--- config.mk ---
export PLATFORM = ihp-sg13g2
export DESIGN_NAME = i2c_master_byte
export DESIGN_NICKNAME = d
export VERILOG_FILES = /design/src/rtl/i2c_master_byte.sv
export SDC_FILE = /design/constraint.sdc
export NUM_CORES = 1
export LEC_CHECK = 0
export ABC_CLOCK_PERIOD_IN_PS = 1800
export BUFFER_PORTS_ARGS = -buffer_cell sg13g2_buf_2
export CAP_MARGIN = 10
export CORE_MARGIN = 20
export CORE_UTILIZATION = 59
export CTS_BUF_LIST = sg13g2_buf_4 sg13g2_buf_8
export DETAILED_ROUTE_END_ITERATION = 10
export PLACE_DENSITY = 0.89
export SKIP_LAST_GASP = 1
export SLEW_MARGIN = 20
export SYNTH_ARGS = -nofsm -noshare
export SYNTH_HDL_FRONTEND = slang
export SYNTH_SLANG_ARGS = --single-unit
--- constraint.sdc ---
create_clock -name clk_i -period 1.8 [get_ports clk_i]
set_clock_uncertainty 0.05 [all_clocks]
set_input_delay 0.18 -clock clk_i [delete_from_list [all_inputs] [get_ports clk_i]]
set_output_delay 0.18 -clock clk_i [all_outputs]
set_load 0.03 [all_outputs]
--- src/rtl/i2c_master_byte.sv ---
// i2c_master_byte
// Purpose: single-master I2C byte-level initiator. Takes START / STOP / WRITE /
// READ_ACK / READ_NAK commands over a valid/ready handshake, drives SCL/SDA as
// open-drain (0 = pull low, 1 = release) and returns one response per command.
// Ports:
//   clk_i, rst_n_i        system clock, asynchronous active-low reset
//   cmd_valid_i/ready_o   command handshake; cmd_i selects the command,
//                         wdata_i is the byte for WRITE (sampled at accept)
//   rsp_valid_o           one-cycle response pulse, with rsp_nak_o (WRITE not
//                         acknowledged) and rsp_err_o (illegal/out-of-sequence)
//   rdata_o               last byte received by a READ
//   busy_o                bus owned (START done, STOP not yet complete)
//   scl_i/sda_i           sensed bus lines
//   scl_o/sda_o           open-drain line drives
module i2c_master_byte #(
    parameter int I2C_DATA_WIDTH = 8,
    parameter int CLK_DIV        = 25
) (
    input  logic                      clk_i,
    input  logic                      rst_n_i,
    input  logic                      cmd_valid_i,
    output logic                      cmd_ready_o,
    input  logic [2:0]                cmd_i,
    input  logic [I2C_DATA_WIDTH-1:0] wdata_i,
    output logic                      rsp_valid_o,
    output logic                      rsp_nak_o,
    output logic                      rsp_err_o,
    output logic [I2C_DATA_WIDTH-1:0] rdata_o,
    output logic                      busy_o,
    input  logic                      scl_i,
    input  logic                      sda_i,
    output logic                      scl_o,
    output logic                      sda_o
);

    localparam int W  = I2C_DATA_WIDTH;
    localparam int CW = (CLK_DIV > 1) ? $clog2(CLK_DIV) : 1;
    localparam int BW = $clog2(W + 1);

    localparam logic [CW-1:0] CNT_LAST  = CW'(CLK_DIV - 1);
    // Slot index W is the ACK slot; W-1 is the last data slot.
    localparam logic [BW-1:0] SLOT_ACK  = BW'(W);
    localparam logic [BW-1:0] SLOT_LAST_DATA = BW'(W - 1);

    localparam logic [2:0] CMD_START    = 3'd0;
    localparam logic [2:0] CMD_STOP     = 3'd1;
    localparam logic [2:0] CMD_WRITE    = 3'd2;
    localparam logic [2:0] CMD_READ_ACK = 3'd3;
    localparam logic [2:0] CMD_READ_NAK = 3'd4;

    typedef enum logic [2:0] {
        ST_IDLE,
        ST_HOLD,
        ST_START,
        ST_STOP,
        ST_WRITE,
        ST_READ
    } state_t;

    state_t          state;
    logic [CW-1:0]   cnt;
    logic [1:0]      quarter;
    logic [BW-1:0]   slot;
    logic [W-1:0]    shift;
    logic            read_ack;
    logic            nak_seen;
    logic            stretch;
    logic            tick;
    logic            cmd_legal;

    // A responder holding SCL low while we release it freezes the quarter timer.
    assign stretch = scl_o & ~scl_i;
    assign tick    = (state != ST_IDLE) && (state != ST_HOLD) && !stretch && (cnt == CNT_LAST);

    // START is legal anywhere (repeated start from HOLD); everything else needs
    // the bus to be owned already. Codes 5-7 are never legal.
    assign cmd_legal = (cmd_i == CMD_START) ||
                       ((state == ST_HOLD) &&
                        ((cmd_i == CMD_STOP) || (cmd_i == CMD_WRITE) ||
                         (cmd_i == CMD_READ_ACK) || (cmd_i == CMD_READ_NAK)));

    always_ff @(posedge clk_i or negedge rst_n_i) begin
        if (!rst_n_i) begin
            state       <= ST_IDLE;
            cnt         <= '0;
            quarter     <= '0;
            slot        <= '0;
            shift       <= '0;
            read_ack    <= 1'b0;
            nak_seen    <= 1'b0;
            scl_o       <= 1'b1;
            sda_o       <= 1'b1;
            cmd_ready_o <= 1'b1;
            rsp_valid_o <= 1'b0;
            rsp_nak_o   <= 1'b0;
            rsp_err_o   <= 1'b0;
            rdata_o     <= '0;
            busy_o      <= 1'b0;
        end else begin
            rsp_valid_o <= 1'b0;
            rsp_nak_o   <= 1'b0;
            rsp_err_o   <= 1'b0;
            case (state)
                ST_IDLE, ST_HOLD: begin
                    cnt     <= '0;
                    quarter <= '0;
                    // Ready drops for one cycle after an error response.
                    if (!cmd_ready_o) begin
                        cmd_ready_o <= 1'b1;
                    end else if (cmd_valid_i) begin
                        cmd_ready_o <= 1'b0;
                        if (!cmd_legal) begin
                            rsp_valid_o <= 1'b1;
                            rsp_err_o   <= 1'b1;
                        end else begin
                            case (cmd_i)
                                CMD_START: begin
                                    // From IDLE skip the (sda=1,scl=0) quarter.
                                    state   <= ST_START;
                                    scl_o   <= (state == ST_IDLE);
                                    sda_o   <= 1'b1;
                                    quarter <= (state == ST_IDLE) ? 2'd1 : 2'd0;
                                end
                                CMD_STOP: begin
                                    state <= ST_STOP;
                                    scl_o <= 1'b0;
                                    sda_o <= 1'b0;
                                end
                                CMD_WRITE: begin
                                    state    <= ST_WRITE;
                                    slot     <= '0;
                                    shift    <= wdata_i;
                                    nak_seen <= 1'b0;
                                    scl_o    <= 1'b0;
                                    sda_o    <= wdata_i[W-1];
                                end
                                CMD_READ_ACK, CMD_READ_NAK: begin
                                    state    <= ST_READ;
                                    slot     <= '0;
                                    read_ack <= (cmd_i == CMD_READ_ACK);
                                    scl_o    <= 1'b0;
                                    sda_o    <= 1'b1;
                                end
                                default: ;
                            endcase
                        end
                    end
                end

                default: begin
                    if (!stretch) begin
                        cnt <= (cnt == CNT_LAST) ? '0 : cnt + 1'b1;
                    end
                    if (tick) begin
                        quarter <= quarter + 2'd1;
                        case (state)
                            ST_START: begin
                                case (quarter)
                                    2'd0: scl_o <= 1'b1;
                                    2'd1: sda_o <= 1'b0;
                                    2'd2: scl_o <= 1'b0;
                                    default: begin
                                        state       <= ST_HOLD;
                                        busy_o      <= 1'b1;
                                        rsp_valid_o <= 1'b1;
                                        cmd_ready_o <= 1'b1;
                                    end
                                endcase
                            end
                            ST_STOP: begin
                                // Last quarter keeps both lines released as bus-free time.
                                case (quarter)
                                    2'd0: scl_o <= 1'b1;
                                    2'd1: sda_o <= 1'b1;
                                    2'd2: ;
                                    default: begin
                                        state       <= ST_IDLE;
                                        busy_o      <= 1'b0;
                                        rsp_valid_o <= 1'b1;
                                        cmd_ready_o <= 1'b1;
                                    end
                                endcase
                            end
                            ST_WRITE, ST_READ: begin
                                case (quarter)
                                    2'd0: scl_o <= 1'b1;
                                    2'd1: ;
                                    2'd2: begin
                                        scl_o <= 1'b0;
                                        if (slot == SLOT_ACK) begin
                                            if (state == ST_WRITE) begin
                                                nak_seen <= sda_i;
                                            end
                                        end else if (state == ST_READ) begin
                                            shift <= {shift[W-2:0], sda_i};
                                        end
                                    end
                                    default: begin
                                        if (slot == SLOT_ACK) begin
                                            state       <= ST_HOLD;
                                            rsp_valid_o <= 1'b1;
                                            cmd_ready_o <= 1'b1;
                                            if (state == ST_WRITE) begin
                                                rsp_nak_o <= nak_seen;
                                            end else begin
                                                rdata_o <= shift;
                                            end
                                        end else begin
                                            // Set up SDA for the next slot while SCL is low.
                                            slot <= slot + 1'b1;
                                            if (state == ST_WRITE) begin
                                                shift <= {shift[W-2:0], 1'b0};
                                                sda_o <= (slot == SLOT_LAST_DATA) ? 1'b1 : shift[W-2];
                                            end else begin
                                                sda_o <= (slot == SLOT_LAST_DATA) ? ~read_ack : 1'b1;
                                            end
                                        end
                                    end
                                endcase
                            end
                            default: ;
                        endcase
                    end
                end
            endcase
        end
    end

endmodule
==> impl_metrics.json, run 1 <==
{
  "result_of_the_run": "finished, final reports clean",
  "finalNonFillerCells": 284,
  "grt_max_degree": 9,
  "slew_violations": 0,
  "die_height_um": 121,
  "insertion_delay_of_the_later_clocked_pin_in_the_worst_skew_pair_ps": 220,
  "wl_mm": 6.87,
  "grt_first_pass_wirelength_mm": 11.2,
  "rsz0062_at_grt": "no",
  "setup-tns-final_ps": 0,
  "timing.final.crit_period_ps": 1600,
  "num_rows": 20,
  "power.density_nw_per_um2": 513,
  "via_count_of_the_first_global_routing_pass": 1785,
  "final-setup-viol-count": 0,
  "synth.lib_cells_used.distinct": 27,
  "ios": 31,
  "final_layout_size_suffix_gt1_frac": 0.151,
  "power.total_mw": 2.22,
  "endpoint_kind": "flip-flop",
  "timing.slew.headroom": 0.891,
  "dp_hpwl_mm": 5.35,
  "register_bit_total_from_synthesis": 39,
  "holdWs_ps": 87.1,
  "post-synth-top-count-cell": "sg13g2_dfrbpq_1",
  "global_route_total_usage_across_every_layer": 0.0693,
  "placed_cell_count": 274,
  "tapCellCount": 0,
  "power.leakage_nw": 137,
  "worstPathCellList": "or2_1 -> or4_1 -> o21ai_1 -> and4_1 -> nand3_1 -> buf_1 -> mux2_1",
  "number_of_max_fanout_violations_in_the_final_report": 0,
  "critPathKind": "flip-flop to flip-flop",
  "yosys-top-cells-area": "sg13g2_dfrbpq_1, sg13g2_mux2_1, sg13g2_o21ai_1",
  "ys_warn_count": 1,
  "postCtsSetupBuffers": 0,
  "h_tree_level_count": 3,
  "fmaxAchievable_ghz": 0.623,
  "drtAntennaViolNets": 0,
  "finalHoldViolations": 0,
  "drt_pre_antenna_iters": 6,
  "area_growth_syn_to_layout_pct": 11.7,
  "holdCritPathClass": "input port to flip-flop",
  "grt_antenna_before_repair": 0,
  "filler_cell_count": 269,
  "crit_arrival_ps": 1650,
  "globalRoute.totalOverflow": 0,
  "slowest_delay_ps": 280,
  "post-route-util": 0.709,
  "worst_ep_required_time_ps": 1850,
  "cts.clk_slew.worst_paths_ps": 40,
  "tritoncts": "built",
  "max_slew.worst_pin.slew_ps": 274,
  "vias": 1825,
  "synth_top_cells_by_count": "sg13g2_dfrbpq_1, sg13g2_nor2_1, sg13g2_mux2_1",
  "maximum_fanout_count_along_the_critical_path": 8,
  "start_util": 0.635,
  "number_of_drc_violations_after_detailed_routing_iteration_0": 208,
  "remaining_drc_errors": 0,
  "clock_sinks": 39,
  "die_area_um2": 14600,
  "postSynthNetCount": 252,
  "yosysTopAreaCell": "sg13g2_dfrbpq_1",
  "maximum_root_to_sink_buffer_count": 2,
  "start_kind": "flip-flop",
  "antenna_cells": 0,
  "timing.critical_path.slowest_stage_cell": "sg13g2_or4_1",
  "cts-resized-gates": 0,
  "avg_vias_per_cell": 6.43,
  "tritoncts.num_buffers": 9,
  "netlist_area_um2": 3870,
  "hold_buffers": 0,
  "maxCapViolations": 0,
  "synth_top_flop_cell": "sg13g2_dfrbpq_1",
  "netlist_instances": 236,
  "final_nets": 301,
  "postSynthAreaPerCell_um2": 16.4,
  "timing.final.crit_share": 0.891,
  "netlist.area_leader.share": 0.494,
  "dieWidth_um": 121,
  "peakVddDrop_mv": 7.18,
  "ctsRootBufferMaster": "sg13g2_buf_4",
  "wl_per_cell_um": 24.2,
  "area_of_the_core_region_um2": 6100,
  "gp_routability_congestion": 0.463,
  "port_buffers": 30,
  "synth_sequential_area_ratio": 0.494
}
[sequential cells by signal, indices dropped and copies added, names as in the netlist]
register,flops
rdata_o,8
shift,8
cnt,5
slot,4
state,3
quarter,2
busy_o,1
cmd_ready_o,1
nak_seen,1
read_ack,1
rsp_err_o,1
rsp_nak_o,1
rsp_valid_o,1
scl_o,1
sda_o,1
[cells by family after synthesis]
kind of cell,share of synthesized area
AO/OA/AOI/OAI,0.112
XOR/XNOR,0.0188
AND/OR/NAND/NOR,0.209
multiplexers,0.122
buffers and inverters,0.0450
flip-flops,0.494
[worst paths after layout]
path	slack, ps	depth (start not counted)	startpoint	to
setup / recovery	200	7	cnt[2]	shift[6]
hold / removal	90	3	sda_i	nak_seen
setup reg to reg	200	7	cnt[2]	shift[6]
hold reg to reg	260	2	nak_seen	nak_seen
max in group asynchronous	1010	3	rst_n_i	read_ack
min in group asynchronous	150	1	rst_n_i	cnt[0]
[critical path, delay by kind of cell, from the launching register on]
kind	cells	cell delay, ps
buffers and inverters	1	190
muxes	1	180
DFF	1	200
and+or+nand+nor	4	750
AOI/OAI and AO/OA	1	110
[placed cells by master, fill, tap and decap left out, drive strengths merged]
cell	n
a21o	1
a21oi	15
a22oi	7
and2	5
and3	1
and4	1
buf	56
dfrbpq	39
inv	18
mux2	26
nand2	19
nand2b	4
nand3	10
nand4	3
nor2	27
nor2b	3
nor3	11
nor4	2
o21ai	23
or2	7
or4	1
xnor2	4
xor2	1
[stage by stage]
step	worst slack, ps	instance area (µm²)
after floorplan	343	3870
after global placement	264	4190
after detailed placement	228	4190
after CTS	201	4320
after global routing	120	4320
final	196	4320
[area by class of cell]
class                      count  area, µm²  area share
timing repair buffer          47        397      0.0919
clock inverter                 1       5.44     0.00126
inverter                      17       92.5      0.0214
clock buffer                   9        131      0.0302
sequential                    39       1910       0.442
multi-input combinational    171       1790       0.413
[power breakdown]
group	internal, mW	switching (mW)	total [mW]
sequential	1.34	0.0847	1.43
combinational	0.174	0.246	0.420
clock	0.185	0.185	0.370
[per-layer routing]
| layer | global-route usage | share of wire | wire, µm |
|---|---|---|---|
| Metal2 | 0.186 | 0.53 | 3610 |
| Metal5 | 0 | 0 | 0 |
| Metal3 | 0.101 | 0.42 | 2900 |
| Metal4 | 0.00165 | 0.053 | 366 |
(Power assumes the default switching activity.)
==> inputs of run 2 (changes only) <==
BUFFER_PORTS_ARGS = default   (was -buffer_cell sg13g2_buf_2)
CORE_UTILIZATION = 64   (was 59)
DONT_BUFFER_PORTS = 1   (was default)
PLACE_DENSITY = 0.9   (was 0.89)
==> run 2 against run 1 <==
Compared with the run above: highest routed layer is now Metal5; sequential power about the same; critical path depth stayed put; non-clock buffer count fell by 31; final cell count down 11%; first-iteration DRC count is 45% lower; sequential cell count did not move; clock power is essentially flat; largest cell class unchanged; largest power group unchanged; core utilization grew 2.6 points; final area fell by 5.7%; register-to-register slack about the same; via count down 5.5%; fmax shrank 0.77%.
==> impl_metrics.json, run 2 (synthesized netlist as in run 1, its figures left out) <==
{
  "setup-tns-final_ps": 0,
  "multi_input_combinational_cell_area_um2": 1790,
  "clock_sinks": 39,
  "wl_per_cell_um": 26.2,
  "metal3RoutedLength_mm": 2.75,
  "antenna_cells": 0,
  "num_rows": 19,
  "cts-resized-gates": 0,
  "ios": 31,
  "postCtsSetupBuffers": 0,
  "area_growth_syn_to_layout_pct": 5.34,
  "grt_max_degree": 40,
  "holdCritPathClass": "input port to asynchronous set/reset pin",
  "worstPathCellList": "or2_1 -> or4_1 -> o21ai_1 -> and4_1 -> nand3_1 -> buf_1 -> mux2_1",
  "insertion_delay_of_the_later_clocked_pin_in_the_worst_skew_pair_ps": 220,
  "slowest_delay_ps": 270,
  "grt_first_pass_wirelength_mm": 10.7,
  "start_kind": "flip-flop",
  "rsz0062_at_grt": "no",
  "maximum_root_to_sink_buffer_count": 2,
  "fmaxAchievable_ghz": 0.619,
  "dp_hpwl_mm": 5.13,
  "timing.critical_path.slowest_stage_cell": "sg13g2_or4_1",
  "drtAntennaViolNets": 0,
  "post-route-util": 0.735,
  "vias": 1725,
  "drt_pre_antenna_iters": 4,
  "max_slew.worst_pin.slew_ps": 249,
  "global_route_total_usage_across_every_layer": 0.0682,
  "grt_antenna_before_repair": 0,
  "wl_metal2_mm": 3.51,
  "tritoncts": "built",
  "regToRegEndpoint": "shift[5]",
  "ctsRootBufferMaster": "sg13g2_buf_4",
  "final_layout_size_suffix_gt1_frac": 0.0474,
  "timing.slew.headroom": 0.901,
  "endpoint_kind": "flip-flop",
  "final_nets": 270,
  "power.leakage_nw": 118,
  "mostFrequentLayoutCells": "sg13g2_dfrbpq_1, sg13g2_nor2_1, sg13g2_mux2_1",
  "remaining_drc_errors": 0,
  "power.density_nw_per_um2": 535,
  "number_of_drc_violations_after_detailed_routing_iteration_0": 114,
  "sequential_cell_area_um2": 1910,
  "wl_mm": 6.62,
  "slew_violations": 0,
  "avg_vias_per_cell": 6.82,
  "worst-r2r-cell-count": 7,
  "ff2ff_setup_slack_ps": 180,
  "final_common_cell": "sg13g2_dfrbpq_1",
  "timing.final.crit_period_ps": 1620,
  "result_of_the_run": "finished, final reports clean",
  "globalRoute.totalOverflow": 0,
  "dieWidth_um": 118,
  "start_util": 0.697,
  "peakVddDrop_mv": 6.51,
  "die_area_um2": 13900,
  "die_height_um": 118,
  "timing.final.crit_share": 0.898,
  "number_of_max_fanout_violations_in_the_final_report": 0,
  "port_buffers": 0,
  "detail_route_metal4_wl_um": 362,
  "top_layer": "Metal5",
  "maxCapViolations": 0,
  "via_count_of_the_first_global_routing_pass": 1718,
  "area_of_the_core_region_um2": 5550,
  "gp_routability_congestion": 0.479,
  "worst_ep_required_time_ps": 1850,
  "final-setup-viol-count": 0,
  "maximum_fanout_count_along_the_critical_path": 8,
  "crit-reg2reg-launch": "cnt[2]",
  "h_tree_level_count": 3,
  "largest_registers": "rdata_o (8), shift (8), cnt (5)",
  "filler_cell_count": 226,
  "crit_arrival_ps": 1670,
  "finalHoldViolations": 0,
  "critPathKind": "flip-flop to flip-flop",
  "tritoncts.num_buffers": 9,
  "cts.clk_slew.worst_paths_ps": 40,
  "tapCellCount": 0
}
[run 2: cell types whose count changed in the layout (fill, tap and decap cells not counted)]
cell	previous run	this run
sg13g2_buf_2	31	0
sg13g2_dlygate4sd3_1	0	4
sg13g2_buf_1	16	12
[run 2: metrics by stage]
| step | hold WS (ps) | std cells | power (mW) | setup WS, ps | cell area [µm²] |
|---|---|---|---|---|---|
| floorplan | 213 | 236 | 1.73 | 343 | 3870 |
| global placement | 227 | 239 | 1.80 | 271 | 3880 |
| detailed placement | 235 | 239 | 1.81 | 208 | 3880 |
| CTS | 5.35 | 249 | 2.18 | 197 | 4010 |
| global route | 0.354 | 253 | 2.28 | 107 | 4080 |
| finish | 9.86 | 253 | 2.18 | 183 | 4080 |
[run 2: critical path: cells and delay by family, from the launching register on]
| family | cells | cell delay [ps] |
|---|---|---|
| DFF | 1 | 200 |
| muxes | 1 | 190 |
| AOI/OAI and AO/OA | 1 | 120 |
| buffers and inverters | 1 | 200 |
| and+or+nand+nor | 4 | 750 |
[run 2: layout make-up]
type | count | share of cell area
clock inverter | 1 | 0.00134
timing repair buffer | 16 | 0.0374
sequential | 39 | 0.469
clock buffer | 9 | 0.0320
inverter | 17 | 0.0227
multi-input combinational | 171 | 0.438
[run 2: routing by layer]
layer | global-route usage | vias to the layer above
Metal5 | 0 | -
Metal4 | 0.00307 | 3
Metal3 | 0.0996 | 60
Metal2 | 0.181 | 785
Metal1 | - | 877
[run 2: timing repair]
| item | 4_1_cts | 5_1_grt |
|---|---|---|
| endpoints found under the setup margin | 0 | 0 |
| hold buffers | 0 | 4 |
| hold endpoints to repair | 0 | 7 |
[run 2: how the worst max path moves through the flow]
stage | from | end | slack, ps | depth (start not counted)
2_1_floorplan | cnt[2] | rdata_o[0] | 340 | 6
3_3_place_gp | cnt[2] | shift[3] | 270 | 7
3_5_place_dp | cnt[2] | shift[5] | 210 | 7
4_1_cts | cnt[2] | shift[5] | 200 | 7
5_1_grt | cnt[1] | shift[4] | 110 | 7
6_report | cnt[2] | shift[5] | 180 | 7
[run 2: where the power goes]
part           internal (mW)  total [mW]  switching (mW)
clock                  0.185       0.371           0.186
sequential              1.34        1.43          0.0849
combinational          0.153       0.382           0.229
total                   1.68        2.18           0.500
==> inputs of run 3 (changes only) <==
CORE_ASPECT_RATIO = 0.8   (was default)
CORE_UTILIZATION = 30   (was 64)
PLACE_DENSITY = 0.5   (was 0.9)
==> run 3 against run 2 <==
Compared with the run above: non-clock buffer count grew 1; clock-buffer cell count is the same; first-iteration DRC count down 45%; via count fell by 2.2%; largest power group unchanged; sequential share of layout area hardly changed; wire length up 9.0%; setup slack better by 26 ps.
==> impl_metrics.json, run 3 (synthesized netlist as in run 1, its figures left out) <==
{
  "maximum_root_to_sink_buffer_count": 2,
  "max_slew.worst_pin.slew_ps": 255,
  "global_route_total_usage_across_every_layer": 0.0430,
  "share_clk_of_total_power": 0.174,
  "timing.critical_path.slowest_stage_cell": "sg13g2_or4_1",
  "vias": 1687,
  "clock_sinks": 39,
  "ctsRootBufferMaster": "sg13g2_buf_4",
  "holdWs_ps": 3.12,
  "detail_route_metal4_wl_um": 147,
  "start_kind": "flip-flop",
  "wl_metal2_mm": 3.55,
  "finalHoldViolations": 0,
  "drt_pre_antenna_iters": 4,
  "die_area_um2": 23600,
  "power.density_nw_per_um2": 536,
  "number_of_max_fanout_violations_in_the_final_report": 0,
  "internal_power_mw": 1.68,
  "slowest_delay_ps": 280,
  "placed_cell_count": 241,
  "timing.slew.headroom": 0.898,
  "wl_mm": 7.22,
  "power_switching_share": 0.231,
  "area_growth_syn_to_layout_pct": 5.30,
  "final_nets": 271,
  "rsz0062_at_grt": "no",
  "power_frac_seq": 0.654,
  "comb_power_share": 0.172,
  "psw_mw": 0.504,
  "cts.clk_slew.worst_paths_ps": 50,
  "crit_arrival_ps": 1650,
  "filler_cell_count": 817,
  "die_height_um": 142,
  "cts-resized-gates": 0,
  "tritoncts.num_buffers": 9,
  "endpoint_kind": "flip-flop",
  "post-route-util": 0.327,
  "final_worst_setup_slack_ps": 210,
  "holdCritPathClass": "input port to asynchronous set/reset pin",
  "maximum_fanout_count_along_the_critical_path": 8,
  "ff2ff_setup_slack_ps": 210,
  "final-setup-viol-count": 0,
  "dp_hpwl_mm": 5.54,
  "fmaxAchievable_ghz": 0.629,
  "grt_first_pass_wirelength_mm": 11.2,
  "worst-r2r-cell-count": 7,
  "timing.critical_path.buf_inv": 1,
  "via_count_of_the_first_global_routing_pass": 1765,
  "wl_per_cell_um": 28.4,
  "number_of_drc_violations_after_detailed_routing_iteration_0": 63,
  "worst_ep_required_time_ps": 1860,
  "power.leakage_nw": 539,
  "crit-reg2reg-launch": "cnt[2]",
  "dieWidth_um": 167,
  "start_util": 0.311,
  "largest_registers": "rdata_o (8), shift (8), cnt (5)",
  "num_rows": 26,
  "antenna_cells": 0,
  "timing.final.crit_share": 0.884,
  "tritoncts": "built",
  "result_of_the_run": "finished, final reports clean",
  "dp_worst_setup_slack_ps": 230,
  "grt_antenna_before_repair": 0,
  "timing.final.crit_period_ps": 1590,
  "grt_max_degree": 40,
  "worstPathCellList": "or2_1 -> or4_1 -> o21ai_1 -> and4_1 -> nand3_1 -> buf_1 -> mux2_1",
  "postCtsSetupBuffers": 0,
  "finalNonFillerCells": 254,
  "peakVddDrop_mv": 6.46,
  "tapCellCount": 0,
  "metal3RoutedLength_mm": 3.53,
  "regToRegEndpoint": "shift[2]",
  "port_buffers": 0,
  "critPathKind": "flip-flop to flip-flop",
  "mostFrequentLayoutCells": "sg13g2_dfrbpq_1, sg13g2_nor2_1, sg13g2_mux2_1",
  "avg_vias_per_cell": 6.64,
  "area_of_the_core_region_um2": 12500,
  "setup-tns-final_ps": 0,
  "remaining_drc_errors": 0,
  "final_common_cell": "sg13g2_dfrbpq_1",
  "top_layer": "Metal5",
  "globalRoute.totalOverflow": 0,
  "final_layout_size_suffix_gt1_frac": 0.0472,
  "path_delay_family": "simple AND/OR/NAND/NOR gates",
  "drtAntennaViolNets": 0,
  "ios": 31,
  "maxCapViolations": 0,
  "h_tree_level_count": 3,
  "gp_routability_congestion": 0.468,
  "slew_violations": 0,
  "insertion_delay_of_the_later_clocked_pin_in_the_worst_skew_pair_ps": 230
}
-- run 3: power groups by stage --
stage                     clock network, mW  logic (mW)  registers [mW]
final                                 0.379       0.376            1.43
after global routing                  0.418       0.421            1.44
after CTS                             0.393       0.375            1.43
after detailed placement                  0       0.367            1.45
after global placement                    0       0.377            1.44
after floorplan                           0       0.315            1.41
-- run 3: metal layers --
layer / vias to the layer above / GRT usage
Metal1: 883 / -
Metal2: 766 / 0.102
Metal3: 36 / 0.0738
Metal4: 2 / 0
Metal5: - / 0
-- run 3: worst register-to-register path, stage by stage (launching register included) --
cell and delay, ps:
sg13g2_dfrbpq_1 190, sg13g2_or2_1 120, sg13g2_or4_1 280, sg13g2_o21ai_1 110, sg13g2_and4_1 260, sg13g2_nand3_1 90
sg13g2_buf_1 200, sg13g2_mux2_1 170
-- run 3: how the worst max path moves through the flow --
| stage | start | to | slack (ps) | depth (start not counted) |
|---|---|---|---|---|
| final | cnt[2] | shift[2] | 210 | 7 |
| after global routing | cnt[1] | shift[3] | 120 | 7 |
| after CTS | cnt[1] | shift[2] | 210 | 7 |
| after detailed placement | cnt[1] | shift[2] | 230 | 7 |
| after global placement | cnt[2] | shift[2] | 250 | 7 |
| after floorplan | cnt[2] | rdata_o[0] | 340 | 6 |
-- run 3: timing repair --
item	in CTS	in global routing
hold buffers	2	1
endpoints found under the hold margin	2	3
setup endpoints to repair	0	0
-- run 3: through the flow --
stage | area, µm² | power [mW]
floorplan | 3870 | 1.73
global placement | 3890 | 1.82
detailed placement | 3890 | 1.81
CTS | 4060 | 2.20
global route | 4080 | 2.28
finish | 4080 | 2.19
-- run 3: cell type report --
class	instances	area [µm²]	share of cell area
Clock inverter	1	5.44	0.00134
Sequential cell	39	1910	0.469
Timing Repair Buffer	17	151	0.0370
Inverter	17	92.5	0.0227
Clock buffer	9	131	0.0321
Multi-Input combinational cell	171	1790	0.438
